### config.mk
export PLATFORM = asap7
export DESIGN_NAME = fcs_xor_inserter_flat
export DESIGN_NICKNAME = d
export VERILOG_FILES = /design/src/rtl/fcs_xor_inserter_pkg.sv /design/src/rtl/fcs_xor_inserter_if.sv /design/src/rtl/fcs_xor_inserter.sv /design/src/flat_wrapper.sv
export SDC_FILE = /design/constraint.sdc
export NUM_CORES = 1
export LEC_CHECK = 0
export ABC_CLOCK_PERIOD_IN_PS = 440
export BUFFER_PORTS_ARGS = -buffer_cell BUFx3_ASAP7_75t_R
export CELL_PAD_IN_SITES_DETAIL_PLACEMENT = 0
export CELL_PAD_IN_SITES_GLOBAL_PLACEMENT = 2
export CORE_UTILIZATION = 48
export CORNER = TC
export CTS_BUF_LIST = BUFx4_ASAP7_75t_R BUFx8_ASAP7_75t_R
export CTS_CLUSTER_SIZE = 10
export DETAILED_ROUTE_END_ITERATION = 7
export HOLD_SLACK_MARGIN = 3.0
export PLACE_DENSITY_LB_ADDON = 0.1
export SLEW_MARGIN = 20
export SYNTH_ARGS = -nofsm -noshare
export SYNTH_HDL_FRONTEND = slang
export SYNTH_SLANG_ARGS = --single-unit
### constraint.sdc
# times in ps, capacitances in fF
create_clock -name clk -period 440 [get_ports clk]
set_input_delay 22 -clock clk [delete_from_list [all_inputs] [get_ports clk]]
set_output_delay 22 -clock clk [all_outputs]
set_load 1 [all_outputs]
### src/rtl/fcs_xor_inserter_pkg.sv
// -----------------------------------------------------------------------------
// fcs_xor_inserter_pkg
// Items shared by the transmit-side FCS XOR inserter and the receive-side
// FCS checkers: the default CRC32 generator, the frame FSM state encoding and
// a single-bit CRC32 step function.
// -----------------------------------------------------------------------------
package fcs_xor_inserter_pkg;

    // 802.11 CRC32 generator; bit 31 holds the x^31 coefficient (x^32 implicit).
    localparam logic [31:0] CRC_POLY = 32'h04C11DB7;

    typedef enum logic [1:0] {
        IDLE    = 2'd0,
        PAYLOAD = 2'd1,
        FCS     = 2'd2
    } fcs_state_e;

    // One MSB-first CRC step. With init 0 and no final complement this yields
    // the CRC delta caused by an XOR pattern, since CRC32 is linear.
    function automatic logic [31:0] crc32_step(input logic [31:0] crc,
                                               input logic        b,
                                               input logic [31:0] poly = CRC_POLY);
        return {crc[30:0], 1'b0} ^ (poly & {32{b ^ crc[31]}});
    endfunction

endpackage

### src/rtl/fcs_xor_inserter_if.sv
// -----------------------------------------------------------------------------
// fcs_xor_inserter_if
// Bit-serial link between the payload modulation source, the FCS XOR inserter
// and the backscatter switch driver.
//   frame_start  : one-cycle pulse, starts a frame and samples payload_len
//   payload_len  : payload bit count
//   bit_strobe   : one pulse per on-air bit period
//   xor_in       : payload XOR bit, valid with bit_strobe
//   xor_out      : XOR bit for the switch driver
//   out_valid    : pulse one cycle after each accepted strobe
//   busy         : frame in progress
//   done         : pulse with the last FCS bit's out_valid
// master = the source side driving the frame; slave = the inserter.
// -----------------------------------------------------------------------------
interface fcs_xor_inserter_if #(
    parameter int LEN_W = 16
);
    logic             frame_start;
    logic [LEN_W-1:0] payload_len;
    logic             bit_strobe;
    logic             xor_in;
    logic             xor_out;
    logic             out_valid;
    logic             busy;
    logic             done;

    modport master (
        output frame_start, payload_len, bit_strobe, xor_in,
        input  xor_out, out_valid, busy, done
    );

    modport slave (
        input  frame_start, payload_len, bit_strobe, xor_in,
        output xor_out, out_valid, busy, done
    );
endinterface

### src/rtl/fcs_xor_inserter.sv
// -----------------------------------------------------------------------------
// fcs_xor_inserter
// Passes the per-bit payload XOR pattern through to the backscatter switch and
// then appends the 32-bit FCS correction pattern (MSB / x^31 term first), so
// the modulated frame still carries a valid CRC32.
// Ports:
//   clk    : system clock
//   rst_n  : asynchronous active-low reset
//   bus    : fcs_xor_inserter_if.slave (frame_start, payload_len, bit_strobe,
//            xor_in in; xor_out, out_valid, busy, done out)
// LEN_W must match the interface instance's LEN_W and be at least 5 so the
// counter can hold the 31 used for the FCS phase.
// -----------------------------------------------------------------------------
module fcs_xor_inserter
    import fcs_xor_inserter_pkg::*;
#(
    parameter int          LEN_W    = 16,
    parameter logic [31:0] CRC_POLY = fcs_xor_inserter_pkg::CRC_POLY
) (
    input  logic               clk,
    input  logic               rst_n,
    fcs_xor_inserter_if.slave  bus
);

    localparam logic [LEN_W-1:0] FCS_LAST = LEN_W'(31);
    localparam logic [LEN_W-1:0] ONE      = LEN_W'(1);

    fcs_state_e       state_q, state_d;
    logic [31:0]      crc_q, crc_d;
    logic [31:0]      shift_q, shift_d;
    logic [LEN_W-1:0] cnt_q, cnt_d;
    logic             xor_out_q, xor_out_d;
    logic             out_valid_q, out_valid_d;
    logic             busy_q, busy_d;
    logic             done_q, done_d;
    logic [31:0]      crc_nxt;

    always_comb begin
        state_d     = state_q;
        crc_d       = crc_q;
        shift_d     = shift_q;
        cnt_d       = cnt_q;
        xor_out_d   = xor_out_q;
        out_valid_d = 1'b0;
        busy_d      = busy_q;
        done_d      = 1'b0;
        crc_nxt     = crc32_step(crc_q, bus.xor_in, CRC_POLY);

        if (bus.frame_start) begin
            // Start (or abort-and-restart); any same-cycle strobe is dropped.
            crc_d   = '0;
            shift_d = '0;
            busy_d  = 1'b1;
            if (bus.payload_len == '0) begin
                state_d = FCS;
                cnt_d   = FCS_LAST;
            end else begin
                state_d = PAYLOAD;
                cnt_d   = bus.payload_len;
            end
        end else if (bus.bit_strobe) begin
            unique case (state_q)
                PAYLOAD: begin
                    xor_out_d   = bus.xor_in;
                    out_valid_d = 1'b1;
                    crc_d       = crc_nxt;
                    if (cnt_q == ONE) begin
                        // Load the final CRC straight into the shifter so the
                        // first FCS bit can go out on the very next strobe.
                        state_d = FCS;
                        cnt_d   = FCS_LAST;
                        shift_d = crc_nxt;
                    end else begin
                        cnt_d = cnt_q - ONE;
                    end
                end
                FCS: begin
                    xor_out_d   = shift_q[31];
                    out_valid_d = 1'b1;
                    shift_d     = {shift_q[30:0], 1'b0};
                    if (cnt_q == '0) begin
                        state_d = IDLE;
                        done_d  = 1'b1;
                        busy_d  = 1'b0;
                    end else begin
                        cnt_d = cnt_q - ONE;
                    end
                end
                default: ; // IDLE: strobes ignored
            endcase
        end
    end

    always_ff @(posedge clk or negedge rst_n) begin
        if (!rst_n) begin
            state_q     <= IDLE;
            crc_q       <= '0;
            shift_q     <= '0;
            cnt_q       <= '0;
            xor_out_q   <= 1'b0;
            out_valid_q <= 1'b0;
            busy_q      <= 1'b0;
            done_q      <= 1'b0;
        end else begin
            state_q     <= state_d;
            crc_q       <= crc_d;
            shift_q     <= shift_d;
            cnt_q       <= cnt_d;
            xor_out_q   <= xor_out_d;
            out_valid_q <= out_valid_d;
            busy_q      <= busy_d;
            done_q      <= done_d;
        end
    end

    assign bus.xor_out   = xor_out_q;
    assign bus.out_valid = out_valid_q;
    assign bus.busy      = busy_q;
    assign bus.done      = done_q;

endmodule

### src/flat_wrapper.sv
// flat-port wrapper written by rule: the top's interface ports become plain ports
module fcs_xor_inserter_flat import fcs_xor_inserter_pkg::*;
#(
    parameter int          LEN_W    = 16,
    parameter logic [31:0] CRC_POLY = fcs_xor_inserter_pkg::CRC_POLY
)
  (clk, rst_n, bus_frame_start, bus_payload_len, bus_bit_strobe, bus_xor_in, bus_xor_out, bus_out_valid, bus_busy, bus_done);
  fcs_xor_inserter_if #(.LEN_W(LEN_W)) bus_i ();
  input  logic clk;
  input  logic rst_n;
  input wire logic [$bits(bus_i.frame_start)-1:0] bus_frame_start;
  input wire logic [$bits(bus_i.payload_len)-1:0] bus_payload_len;
  input wire logic [$bits(bus_i.bit_strobe)-1:0] bus_bit_strobe;
  input wire logic [$bits(bus_i.xor_in)-1:0] bus_xor_in;
  output wire logic [$bits(bus_i.xor_out)-1:0] bus_xor_out;
  output wire logic [$bits(bus_i.out_valid)-1:0] bus_out_valid;
  output wire logic [$bits(bus_i.busy)-1:0] bus_busy;
  output wire logic [$bits(bus_i.done)-1:0] bus_done;
  assign bus_i.frame_start = bus_frame_start;
  assign bus_i.payload_len = bus_payload_len;
  assign bus_i.bit_strobe = bus_bit_strobe;
  assign bus_i.xor_in = bus_xor_in;
  assign bus_xor_out = bus_i.xor_out;
  assign bus_out_valid = bus_i.out_valid;
  assign bus_busy = bus_i.busy;
  assign bus_done = bus_i.done;
  fcs_xor_inserter #(.LEN_W(LEN_W), .CRC_POLY(CRC_POLY)) u_core (.clk(clk), .rst_n(rst_n), .bus(bus_i));
endmodule
# Yosys cells after proc, flatten, opt, wreduce, memory -nomap -nowiden
# Index checks and enable logic that the tools add are counted.
[word_totals]
register_bits = 86
inputBits = 21
elab_cells = 64
output_inout_bits = 4
[classes]
add_sub_neg = 1
n_eq_ne = 6
n_reduce_logical = 15
mux = 31
bitwise = 3
[ops]
columns = ["cell", "count"]
rows = [
  ["32-bit 2-to-1 mux", 6],
  ["16-bit 2-to-1 mux", 5],
  ["32-bit case mux with 2 select lines", 1],
  ["16-bit zero test", 2],
  ["16-bit case mux with 2 select lines", 1],
  ["32-bit by 27-bit XOR with 32-bit output", 1],
  ["16-bit by 1-bit == test with 1-bit output, second input constant", 1],
  ["16-bit by 1-bit subtractor with 16-bit output, second input constant", 1],
  ["3-bit AND reduction", 4],
  ["1-bit 2-to-1 mux", 11],
  ["2-bit 2-to-1 mux", 5],
  ["2-bit nonzero test", 5],
  ["3-bit by 2-bit != test with 1-bit output, second input constant", 2],
  ["2-bit case mux with 2 select lines", 1],
  ["4-bit AND reduction", 1],
  ["3-bit != test, second input constant", 1],
  ["3-bit nonzero test", 1],
  ["2-bit by 1-bit == test with 1-bit output, second input constant", 1],
  ["2-bit == test, second input constant", 1],
  ["1-bit case mux with 2 select lines", 1],
  ["2-bit AND reduction", 1],
  ["2-bit OR reduction", 1],
  ["1-bit NOT", 1],
  ["1-bit XOR", 1],
]

# Longest topological paths before layout
# Gate-level depths: netlist (run 1).
[depth]
word_depth = 6
mapped_depth = 8

# Worst setup path after synthesis (run 1)
# No wires, ideal clock.
[synth_path]
path_type = "register to register"
startpoint = "reg u_core.cnt_q[8]"
endpoint = "reg u_core.shift_q[13]"
stages_incl_launch_ff = 8
period_less_slack_ps = 286.3
path_slack_ps = 153.7
arrival_time_ps = 267.5
t_required_ps = 421.2
path_cell_list = "DFFASRHQNx1 BUFx6f AND4x2 AND5x2 AO31x2 BUFx6f BUFx3 OA21x2"
[synth_via]
elab_chain_len = 3
[synth_rtl]
columns = ["item", "line", "source"]
rows = [
  ["start: declaration", "fcs_xor_inserter.sv:31", "logic [LEN_W-1:0] cnt_q, cnt_d;"],
  ["start signal: assignment", "fcs_xor_inserter.sv:108", "cnt_q <= cnt_d;"],
  ["16-bit by 1-bit == test with 1-bit output", "fcs_xor_inserter.sv:67", "if (cnt_q == ONE) begin"],
  ["3-bit by 2-bit != test with 1-bit output (no source line)", "-", ""],
  ["3-bit AND reduction (no source line)", "-", ""],
  ["end signal: assignment", "fcs_xor_inserter.sv:107", "shift_q <= shift_d;"],
  ["end: declaration", "fcs_xor_inserter.sv:30", "logic [31:0] shift_q, shift_d;"],
]
# Every way passes these cells.
# A chain may end at the register's enable or synchronous reset.

# Final worst setup path (run 1)
[layout_path]
startpoint = "reg u_core.cnt_q[8]"
endpoint = "reg u_core.shift_q[29]"
# The elaborated chain is that of the path after synthesis.

==> flow_summary.yaml, run 1 <==
status:
  run_status: "finished, final reports clean"
synth:
  netlist_area_um2: 69.87
  ys_seq_area_share_pct: 46.66
  instance_count_of_the_mapped_netlist: 442
  postSynthRegisterBits: 86
  syn_area_per_cell_um2: 0.1581
  yosys-top-cells-area: "DFFASRHQNx1 47%, OAI22x1 9.8%, OAI21x1 5.8%"
  synth.lib_cells_used.distinct: 34
  cell_taking_the_most_area_after_synthesis: "DFFASRHQNx1"
  synth_largest_type_area_fraction_pct: 46.66
  yosysWarningCount: 1
clocking:
  cts.repair_timing.setup_buffer_count: 0
  cts.reportedPaths.clkPinSlew_ps: 27
  cts_inserted_buffers: 9
  ctsRootBufferMaster: "BUFx4"
  tritoncts: "done"
  maximum_clock_path_buffer_count: 2
  tritoncts_num_sinks: 86
  insertion_delay_ps: 66
  htreeDepth: 3
critical_path:
  timing.critical_path.arrival_ps: 404
  startpoint_type: "register"
  crit_slowest_cell: "DFFASRHQNx1"
  worst_setup_path_end_kind: "register"
  setup.worst_path.start: "u_core.cnt_q[8]"
  crit_type: "reg2reg"
  crit_fanout: 19
  critical_path.cell_chain: "AND4x2 -> AND5x2 -> AO31x2 -> BUFx3 -> OA21x2"
  critical_path_required_ps: 489
  worstPathBufferInverterCount: 1
  timing.critical_path.slowest_cell_delay_ps: 87
  cpLargestDelayFamily: "simple AND/OR/NAND/NOR gates"
  r2r_start: "u_core.cnt_q[8]"
placement:
  dp_worst_setup_slack_ps: 92.33
  buffer_ports.inserted: 24
  dp_hpwl_um: 860.2
  routability_driven_placement_congestion_ratio: 0.5389
layout:
  layout.nets: 585
  diode_count: 0
  layout-drive-gt1-share_pct: 25.31
  flow.area_growth_from_synthesis_pct: 14.13
drt:
  vias: 4855
  detail_route.drc_violations: 0
  antenna_left: 0
  wirelength_mm: 1.345
  detail_route.first_pass.iterations: 2
  drt-wirelength-per-cell_um: 2.047
  avgViaCountPerCell: 7.390
  drt_first_iter_violations: 156
die:
  num_rows: 44
  top_level_ports: 25
  initial_utilization_pct: 49.06
  die_w_um: 14.06
  coreArea_um2: 142.4
  die-height_um: 14.06
  total_die_area_um2: 197.8
grt:
  grt_pass1_vias: 4420
  grt_overflow_total: 0
  maximum_number_of_pins_on_one_net_before_global_route_repair: 67
  grt_pass1_wl_mm: 2.180
  grt_usage_pct: 8.612
timing:
  setup_repair_after_global_routing_missed_its_margin: "false"
  final.min_clock_period_ps: 354.7
  min_period_over_period_pct: 80.61
  setup_violations: 0
  finalHoldViolations: 0
  timing_max_transition_violations_final: 0
  final.setup.tns_ps: 0
  worst_slew_margin_rel_pct: 34.73
  clock.fmax_mhz: 2820
  max_clock_skew_ps: 4.311
  slew_at_the_pin_closest_to_its_max_slew_limit_ps: 208.9
  setup_slack_ps: 85.33
power:
  power.density_cell_area_nw_per_um2: 6146
  vdd.ir_drop.worst_uv: 1677
  internal-power_w: 0.0003081
  leakage_nw: 47.84
  power_frac_clock_pct: 28.5
  combinationalPowerShare_pct: 28.2
  sequentialPowerShare_pct: 43.4
  swShare_pct: 37.13
  switching_pwr_w: 0.0001819
job:
  drv.max_cap_violation_count: 0
worst_hold_path:
  worstHoldPathType: "in2async"
[logic make-up (layout without fill, tap and decap cells)]
| kind of cell | after synthesis | after routing | share of synthesized area [%] |
|---|---|---|---|
| compound gates | 174 | 174 | 30.22 |
| xor+xnor | 17 | 17 | 3.902 |
| flops | 86 | 86 | 46.66 |
| simple gates | 88 | 88 | 11.77 |
| other cells | 1 | 86 | 0.06260 |
| buf+inv | 76 | 118 | 7.387 |
[cells in the final DEF, fill, tap and decap left out, drive strengths merged, types with 3 or more instances in the layout]
cell        n
AND4        8
OAI21      35
INV        42
OR5         3
XNOR2      15
OR3        18
AOI21      10
AND3       25
AO31        3
AO22        3
OA221       3
AO32        5
DFFASRHQN  86
TIEHI      86
AND2        8
OA21       25
OAI22      47
OR4         4
NAND2      18
BUF        76
AO21       37
[power by group through the flow]
stage	logic, W	clock network, W	registers, W
floorplan	0.000119	0	0.000213
global placement	0.000132	0	0.000217
detailed placement	0.000133	0	0.000218
CTS	0.000138	0.000142	0.000212
global route	0.000145	0.000149	0.000214
finish	0.000138	0.000139	0.000213
[layout make-up]
cell class / count / area (um2)
fill: 770 / 62.68
sequential: 86 / 32.60
multi-input combinational: 279 / 32.06
timing repair buffer: 65 / 5.468
tie: 86 / 3.762
tap: 88 / 2.566
inverter: 37 / 1.618
clock buffer: 11 / 1.268
clock inverter: 5 / 0.3937
[synthesized netlist by cell type (all sizes together)]
master / number
DFFASRHQN: 86
OAI22: 47
BUF: 39
AO21: 37
INV: 37
OAI21: 35
AND3: 25
OA21: 25
NAND2: 18
OR3: 18
XNOR2: 15
AOI21: 10
AND2: 8
AND4: 8
AO32: 5
OR4: 4
AO22: 3
AO31: 3
OA221: 3
OR5: 3
AND5: 2
AOI22: 2
NOR2: 2
OA211: 2
XOR2: 2
OA222: 1
OA22: 1
TIEHI: 1
[metrics by stage]
| stage | hold WS [ps] | power (W) | util (%) | instance area [um2] | cells |
|---|---|---|---|---|---|
| floorplan | 0.8373 | 0.0003323 | - | 73.59 | 527 |
| global placement | 45.84 | 0.0003497 | 53.44 | 76.11 | 614 |
| detailed placement | 46.25 | 0.0003510 | 53.44 | 76.11 | 614 |
| CTS | 3.142 | 0.0004923 | 55.89 | 79.59 | 655 |
| global route | 3.303 | 0.0005086 | 55.99 | 79.74 | 657 |
| finish | 3.085 | 0.0004901 | 55.99 | 79.74 | 657 |
[final timing paths]
kind	endpoint	slack [ps]	cells after the start
max in group asynchronous	u_core.shift_q[24]	311	3
worst min-delay path	u_core.cnt_q[13]	3	2
worst max-delay path	u_core.shift_q[29]	85	5
min in group clk	u_core.cnt_q[14]	7	4
worst min register to register	u_core.shift_q[16]	56	1
worst max register to register	u_core.shift_q[29]	85	5
[timing repair]
item / CTS / global route
hold buffers: 25 / 2
gates resized for setup: 0 / 0
endpoints found under the hold margin: 90 / 2
[sequential cells by signal, indices dropped and copies added, names as in the netlist]
name,cells
u_core.crc_q,32
u_core.bus.done,1
u_core.bus.out_valid,1
u_core.bus.xor_out,1
u_core.bus.busy,1
u_core.cnt_q,16
u_core.shift_q,32
u_core.state_q,2
[metal layers]
layer / vias up / routed length, um / GRT usage [%] / part of all wire [%]
M1: 1743 / - / - / -
M2: 2822 / 570 / 21.36 / 42
M3: 256 / 640 / 16.54 / 48
M4: 34 / 100 / 1.781 / 7.4
M5: 0 / 33 / 2.619 / 2.5
M6: 0 / 0 / 0 / 0
M7: - / 0 / 0 / 0
Power figures use the tool's default switching activity.
==> inputs of run 2 (changes only) <==
--- a/config.mk
+++ b/config.mk
@@ -5,11 +5,11 @@
 export SDC_FILE = /design/constraint.sdc
 export NUM_CORES = 1
 export LEC_CHECK = 0
-export ABC_CLOCK_PERIOD_IN_PS = 440
+export ABC_CLOCK_PERIOD_IN_PS = 357
 export BUFFER_PORTS_ARGS = -buffer_cell BUFx3_ASAP7_75t_R
 export CELL_PAD_IN_SITES_DETAIL_PLACEMENT = 0
 export CELL_PAD_IN_SITES_GLOBAL_PLACEMENT = 2
-export CORE_UTILIZATION = 48
+export CORE_UTILIZATION = 45
 export CORNER = TC
 export CTS_BUF_LIST = BUFx4_ASAP7_75t_R BUFx8_ASAP7_75t_R
 export CTS_CLUSTER_SIZE = 10
==> constraint.sdc (replaced) <==
# times in ps, capacitances in fF
create_clock -name clk -period 357 [get_ports clk]
set_input_delay 17.85 -clock clk [delete_from_list [all_inputs] [get_ports clk]]
set_output_delay 17.85 -clock clk [all_outputs]
set_load 1 [all_outputs]
==> run 2 against run 1 <==
- total power grew 24%
- first-iteration DRC count shrank 23%
- clock power grew 21%
- cell count grew 2.3%
- routed wire length grew 4.3%
- global-route usage shrank 0.21 points
==> flow_summary.yaml, run 2 (synthesized netlist as in run 1, its figures left out) <==
grt:
  grt_overflow_total: 0
  grt_pass1_wl_mm: 2.248
  groute.layer.m2.usage_pct: 20.80
  grt_usage_pct: 8.405
  grt_pass1_vias: 4461
  busiest_layer: "M2"
  use_m3_pct: 16.03
  gr-usage-m4_pct: 1.547
  maximum_number_of_pins_on_one_net_before_global_route_repair: 49
clocking:
  cts.repair.resized: 0
  ctsRootBufferMaster: "BUFx4"
  insertion_delay_ps: 65
  cts.repair_timing.setup_buffer_count: 0
  tritoncts: "done"
  maximum_clock_path_buffer_count: 2
  htreeDepth: 3
  cts_inserted_buffers: 9
  cts.reportedPaths.clkPinSlew_ps: 26
  tritoncts_num_sinks: 86
  hold_buffers: 33
critical_path:
  timing.critical_path.arrival_ps: 356
  startpoint_type: "register"
  critical_path_required_ps: 402
  crit_fanout: 36
  r2r_start: "u_core.state_q[1]"
  r2r_cells: 7
  reg2reg_setup_slack_ps: 46
  crit_type: "reg2reg"
  worst_setup_path_end_kind: "register"
  terminus_of_the_critical_flop_to_flop_path: "u_core.shift_q[12]"
power:
  vdd.ir_drop.worst_uv: 2244
  sequentialPowerShare_pct: 43.0
  internal-power_w: 0.0003804
  post_route_total_power_w: 0.0006065
  swShare_pct: 37.28
  power_frac_clock_pct: 27.7
  switching_pwr_w: 0.0002261
  combinationalPowerShare_pct: 29.3
  power.density_cell_area_nw_per_um2: 7490
  leakage_nw: 49.30
job:
  drv.max_cap_violation_count: 0
drt:
  detail_route.first_pass.iterations: 4
  wirelength_mm: 1.403
  antenna_left: 0
  detail_route.drc_violations: 0
  drt_first_iter_violations: 120
  drt-wirelength-per-cell_um: 2.088
  vias: 4900
  avgViaCountPerCell: 7.292
layout:
  commonest_cells_after_routing_fill_and_taps_aside: "86 x DFFASRHQNx1, 86 x TIEHIx1, 47 x OAI22x1, 37 x INVx1, 37 x AO21x1"
  diode_count: 0
  layout.nets: 598
  stdcell_count: 672
  layout-drive-gt1-share_pct: 26.98
  top_regs: "u_core.crc_q (32), u_core.shift_q (32), u_core.cnt_q (16)"
  layout.core_utilization_pct: 53.66
  flow.area_growth_from_synthesis_pct: 15.90
timing:
  clock.fmax_mhz: 3215
  timing_max_transition_violations_final: 0
  finalHoldViolations: 0
  final.min_clock_period_ps: 311.0
  max_clock_skew_ps: 4.564
  min_period_over_period_pct: 87.12
  setup_violations: 0
  slew_at_the_pin_closest_to_its_max_slew_limit_ps: 220.9
  setup_repair_after_global_routing_missed_its_margin: "false"
  worst_slew_margin_rel_pct: 30.96
  final.setup.tns_ps: 0
  hold_slack_ps: 8.543
placement:
  dp_hpwl_um: 876.6
  routability_driven_placement_congestion_ratio: 0.5282
  buffer_ports.inserted: 24
  number_of_placed_cells_counting_well_taps: 620
die:
  die_w_um: 14.46
  total_die_area_um2: 209.1
  initial_utilization_pct: 46.30
  coreArea_um2: 150.9
  die-height_um: 14.46
  top_level_ports: 25
  num_rows: 45
worst_hold_path:
  worstHoldPathCells: 4
  worstHoldPathType: "in2reg"
  hold_end: "u_core.cnt_q[13]"
  hold_start: "bus_payload_len[13]"
status:
  run_status: "finished, final reports clean"
-- run 2: cell types whose count changed in the layout (fill, tap and decap cells not counted), sizes merged --
| cell | previous run | this run |
|---|---|---|
| BUF | 76 | 89 |
-- run 2: worst max path at each step --
stage	start	endpoint	slack, ps	depth (start not counted)
floorplan	u_core.cnt_q[8]	u_core.shift_q[13]	71	7
global placement	u_core.cnt_q[6]	u_core.cnt_q[12]	56	5
detailed placement	u_core.cnt_q[6]	u_core.cnt_q[6]	52	6
CTS	u_core.cnt_q[6]	u_core.cnt_q[9]	47	5
global route	u_core.state_q[1]	u_core.shift_q[12]	34	7
finish	u_core.state_q[1]	u_core.shift_q[12]	46	7
-- run 2: power groups by stage --
stage                     Combinational (W)  Clock [W]  Sequential, W
after floorplan                    0.000147          0       0.000263
after global placement             0.000169          0       0.000267
after detailed placement           0.000170          0       0.000267
after CTS                          0.000177   0.000172       0.000261
after global routing               0.000186   0.000181       0.000263
final                              0.000177   0.000168       0.000261
-- run 2: area by class of cell --
class                      count  area, um2
fill                         816      69.93
sequential                    86      32.60
multi-input combinational    279      32.06
timing repair buffer          78      6.707
tie                           86      3.762
tap                           90      2.624
inverter                      37      1.618
clock buffer                  11      1.196
clock inverter                 5     0.4082
-- run 2: per-layer routing --
layer / wire (um) / share of wire (%)
M2: 567 / 40
M4: 114 / 8.1
M5: 48 / 3.4
M7: 0 / 0
M6: 0 / 0
M3: 673 / 48
-- run 2: critical path: stages (launching register included) --
cell and delay, ps:
DFFASRHQNx1 87, INVx1 28, BUFx6f 33, AO31x2 26, AO31x2 29, BUFx6f 34
NAND2x1 19, OAI22x1 16
-- run 2: per-stage QoR --
| stage | setup slack [ps] | area, um2 |
|---|---|---|
| after floorplan | 70.70 | 73.59 |
| after global placement | 56.21 | 76.75 |
| after detailed placement | 52.37 | 76.75 |
| after CTS | 47.03 | 80.76 |
| after global routing | 34.33 | 80.98 |
| final | 45.98 | 80.98 |
==> inputs of run 3 (changes only) <==
--- a/config.mk
+++ b/config.mk
@@ -5,11 +5,12 @@
 export SDC_FILE = /design/constraint.sdc
 export NUM_CORES = 1
 export LEC_CHECK = 0
-export ABC_CLOCK_PERIOD_IN_PS = 357
+export ABC_AREA = 1
 export BUFFER_PORTS_ARGS = -buffer_cell BUFx3_ASAP7_75t_R
 export CELL_PAD_IN_SITES_DETAIL_PLACEMENT = 0
 export CELL_PAD_IN_SITES_GLOBAL_PLACEMENT = 2
-export CORE_UTILIZATION = 45
+export CORE_ASPECT_RATIO = 1.75
+export CORE_UTILIZATION = 44
 export CORNER = TC
 export CTS_BUF_LIST = BUFx4_ASAP7_75t_R BUFx8_ASAP7_75t_R
 export CTS_CLUSTER_SIZE = 10
==> run 3 against run 2 <==
- total power rose by 38%
- sequential share of layout area down 4.4 points
- clock skew down 0.31 ps
- routed wire length is 6.4% higher
- clock power down 5%
- register-to-register slack got worse by 15 ps
- die area is 15% higher
- largest cell class is now multi-input gates
==> flow_summary.yaml, run 3 <==
status:
  run_status: "finished, final reports clean"
clocking:
  tritoncts_num_sinks: 86
  cts.repair.resized: 0
  maximum_clock_path_buffer_count: 2
  tritoncts: "done"
  cts_inserted_buffers: 9
  htreeDepth: 3
  insertion_delay_ps: 65
  cts.reportedPaths.clkPinSlew_ps: 25
  ctsRootBufferMaster: "BUFx4"
critical_path:
  timing.critical_path.slowest_cell_delay_ps: 89
  r2r_start: "u_core.cnt_q[1]"
  critPathMostFrequentCell: "NAND2x2"
  critical_path.cell_chain: "INVx2 -> NOR2x1 -> NAND2x1 -> NOR2x2 -> NAND2x2 -> NAND2x2 -> NAND2x2 -> BUFx24 -> NAND2x1 -> OAI21x1"
  setup.worst_path.start: "u_core.cnt_q[1]"
  worstPathBufferInverterCount: 2
  terminus_of_the_critical_flop_to_flop_path: "u_core.shift_q[23]"
  reg2reg_setup_slack_ps: 31
  crit_type: "reg2reg"
  worst_setup_path_end_kind: "register"
  startpoint_type: "register"
  timing.critical_path.arrival_ps: 371
  r2r_cells: 10
  cpLargestDelayFamily: "simple AND/OR/NAND/NOR gates"
  critical_path_required_ps: 402
  crit_fanout: 65
  crit_slowest_cell: "DFFASRHQNx1"
grt:
  grt_overflow_total: 0
  grt_pass1_vias: 4999
  maximum_number_of_pins_on_one_net_before_global_route_repair: 66
  grt_pass1_wl_mm: 2.420
  grt_usage_pct: 7.973
drt:
  antenna_left: 0
  vias: 4971
  avgViaCountPerCell: 6.092
  drt-wirelength-per-cell_um: 1.830
  drt_first_iter_violations: 54
  wirelength_mm: 1.493
  detail_route.drc_violations: 0
  detail_route.first_pass.iterations: 3
power:
  sequentialPowerShare_pct: 35.6
  post_route_total_power_w: 0.0008389
  leakage_nw: 57.29
  internal-power_w: 0.0004606
  switching_pwr_w: 0.0003782
  vdd.ir_drop.worst_uv: 3355
  power_frac_clock_pct: 18.9
  swShare_pct: 45.09
  combinationalPowerShare_pct: 45.5
  power.density_cell_area_nw_per_um2: 9218
layout:
  diode_count: 0
  commonest_cells_after_routing_fill_and_taps_aside: "94 x INVx1, 86 x DFFASRHQNx1, 86 x TIEHIx1, 62 x OAI21x1, 58 x NAND2x1"
  top_regs: "u_core.crc_q (32), u_core.shift_q (32), u_core.cnt_q (16)"
  flow.area_growth_from_synthesis_pct: 14.93
  mostFrequentLayoutCell: "INVx1"
  layout.nets: 704
  layout-drive-gt1-share_pct: 24.64
timing:
  clock.fmax_mhz: 3067
  setup_violations: 0
  worst_slew_margin_rel_pct: 53.09
  timing_max_transition_violations_final: 0
  max_clock_skew_ps: 4.251
  slew_at_the_pin_closest_to_its_max_slew_limit_ps: 150.1
  min_period_over_period_pct: 91.33
  finalHoldViolations: 0
  setup_repair_after_global_routing_missed_its_margin: "false"
  final.setup.tns_ps: 0
  final.min_clock_period_ps: 326.1
synth:
  synth-xor-area-share_pct: 3.646
  yosys.area_share.simple_pct: 22.19
  synth_largest_type_area_fraction_pct: 41.17
  synthesized_area_fraction_occupied_by_adder_cells_pct: 0
  ys_seq_area_share_pct: 41.17
  synth_ff_type: "DFFASRHQNx1"
  yosysWarningCount: 1
  syn_area_per_cell_um2: 0.1450
  postSynthRegisterBits: 86
  instance_count_of_the_mapped_netlist: 546
  synth_common_cells: "94 x INVx1, 86 x DFFASRHQNx1, 62 x OAI21x1, 58 x NAND2x1, 41 x NAND2x2"
  synth_comb_area_leader: "compound AO/OA/AOI/OAI gates"
  netlist_area_um2: 79.18
  yosys-top-cells-area: "DFFASRHQNx1 41%, OAI21x1 9.1%, NAND2x2 7.5%"
  synth.lib_cells_used.distinct: 29
  top_count_cell_post_synth: "INVx1"
  synth_compound_area_share_pct: 23.31
  cell_taking_the_most_area_after_synthesis: "DFFASRHQNx1"
  ys_async_sr_fraction_pct: 100.0
die:
  die-height_um: 19.75
  top_level_ports: 25
  num_rows: 65
  coreArea_um2: 177.2
  total_die_area_um2: 239.7
  initial_utilization_pct: 44.68
  die_w_um: 12.14
placement:
  dp_hpwl_mm: 1.056
  buffer_ports.inserted: 24
  routability_driven_placement_congestion_ratio: 0.5101
worst_hold_path:
  hold_start: "bus_payload_len[3]"
  hold_end: "u_core.cnt_q[3]"
  worstHoldPathCells: 6
  worstHoldPathType: "in2reg"
job:
  drv.max_cap_violation_count: 0
## run 3: cell type report
cell class / instances / area, um2
Clock buffer: 12 / 1.298
Clock inverter: 2 / 0.1166
Fill cell: 1009 / 86.21
Inverter: 98 / 4.345
Multi-Input combinational cell: 332 / 38.91
Sequential cell: 86 / 32.60
Tap cell: 130 / 3.791
Tie cell: 86 / 3.762
Timing Repair Buffer: 70 / 6.182
## run 3: repair_timing
action / in CTS / in global routing
setup buffers: 0 / 0
endpoints found under the hold margin: 76 / 1
hold buffers: 31 / 1
## run 3: stage by stage
step,utilization (%),hold slack (ps),worst slack (ps),cells,cell area [um2]
2_1_floorplan,-,-3.313,60.76,631,82.90
3_3_place_gp,49.24,41.76,43.87,770,87.26
3_5_place_dp,49.24,42.40,40.66,770,87.26
4_1_cts,51.31,3.064,39.73,815,90.94
5_1_grt,51.35,4.038,18.77,816,91.01
6_report,51.35,6.836,30.94,816,91.01
## run 3: power by group through the flow
stage	clock network, W	registers [W]	logic (W)
finish	0.000159	0.000298	0.000382
global route	0.000170	0.000302	0.000401
CTS	0.000162	0.000299	0.000384
detailed placement	0	0.000306	0.000377
global placement	0	0.000305	0.000375
floorplan	0	0.000303	0.000343
## run 3: worst max-delay path by stage
stage / end / slack (ps) / depth (start not counted)
2_1_floorplan: u_core.shift_q[10] / 61 / 11
3_3_place_gp: u_core.cnt_q[2] / 44 / 8
3_5_place_dp: u_core.shift_q[1] / 41 / 10
4_1_cts: u_core.shift_q[1] / 40 / 9
5_1_grt: u_core.shift_q[27] / 19 / 10
6_report: u_core.shift_q[23] / 31 / 10
## run 3: cells by family after synthesis
| kind of cell | after synthesis |
|---|---|
| other | 1 |
| and+or+nand+nor | 165 |
| xor gates and xnor gates | 18 |
| DFF | 86 |
| AOI/OAI and AO/OA | 149 |
| buffers and inverters | 127 |
## run 3: worst min-delay path, cell delays in order
cell	delay, ps
BUFx2	15
BUFx3	17
INVx1	9
AOI21x1	11
AOI21x1	10
OAI21x1	10
## run 3: layer usage
| metal | vias up | routed length [um] | GRT usage (%) |
|---|---|---|---|
| M3 | 128 | 927 | 20.06 |
| M1 | 1928 | - | - |
| M7 | - | 0 | 0 |
| M6 | 0 | 0 | 0 |
| M4 | 23 | 51 | 1.391 |
| M2 | 2892 | 487 | 14.50 |
| M5 | 0 | 26 | 2.010 |
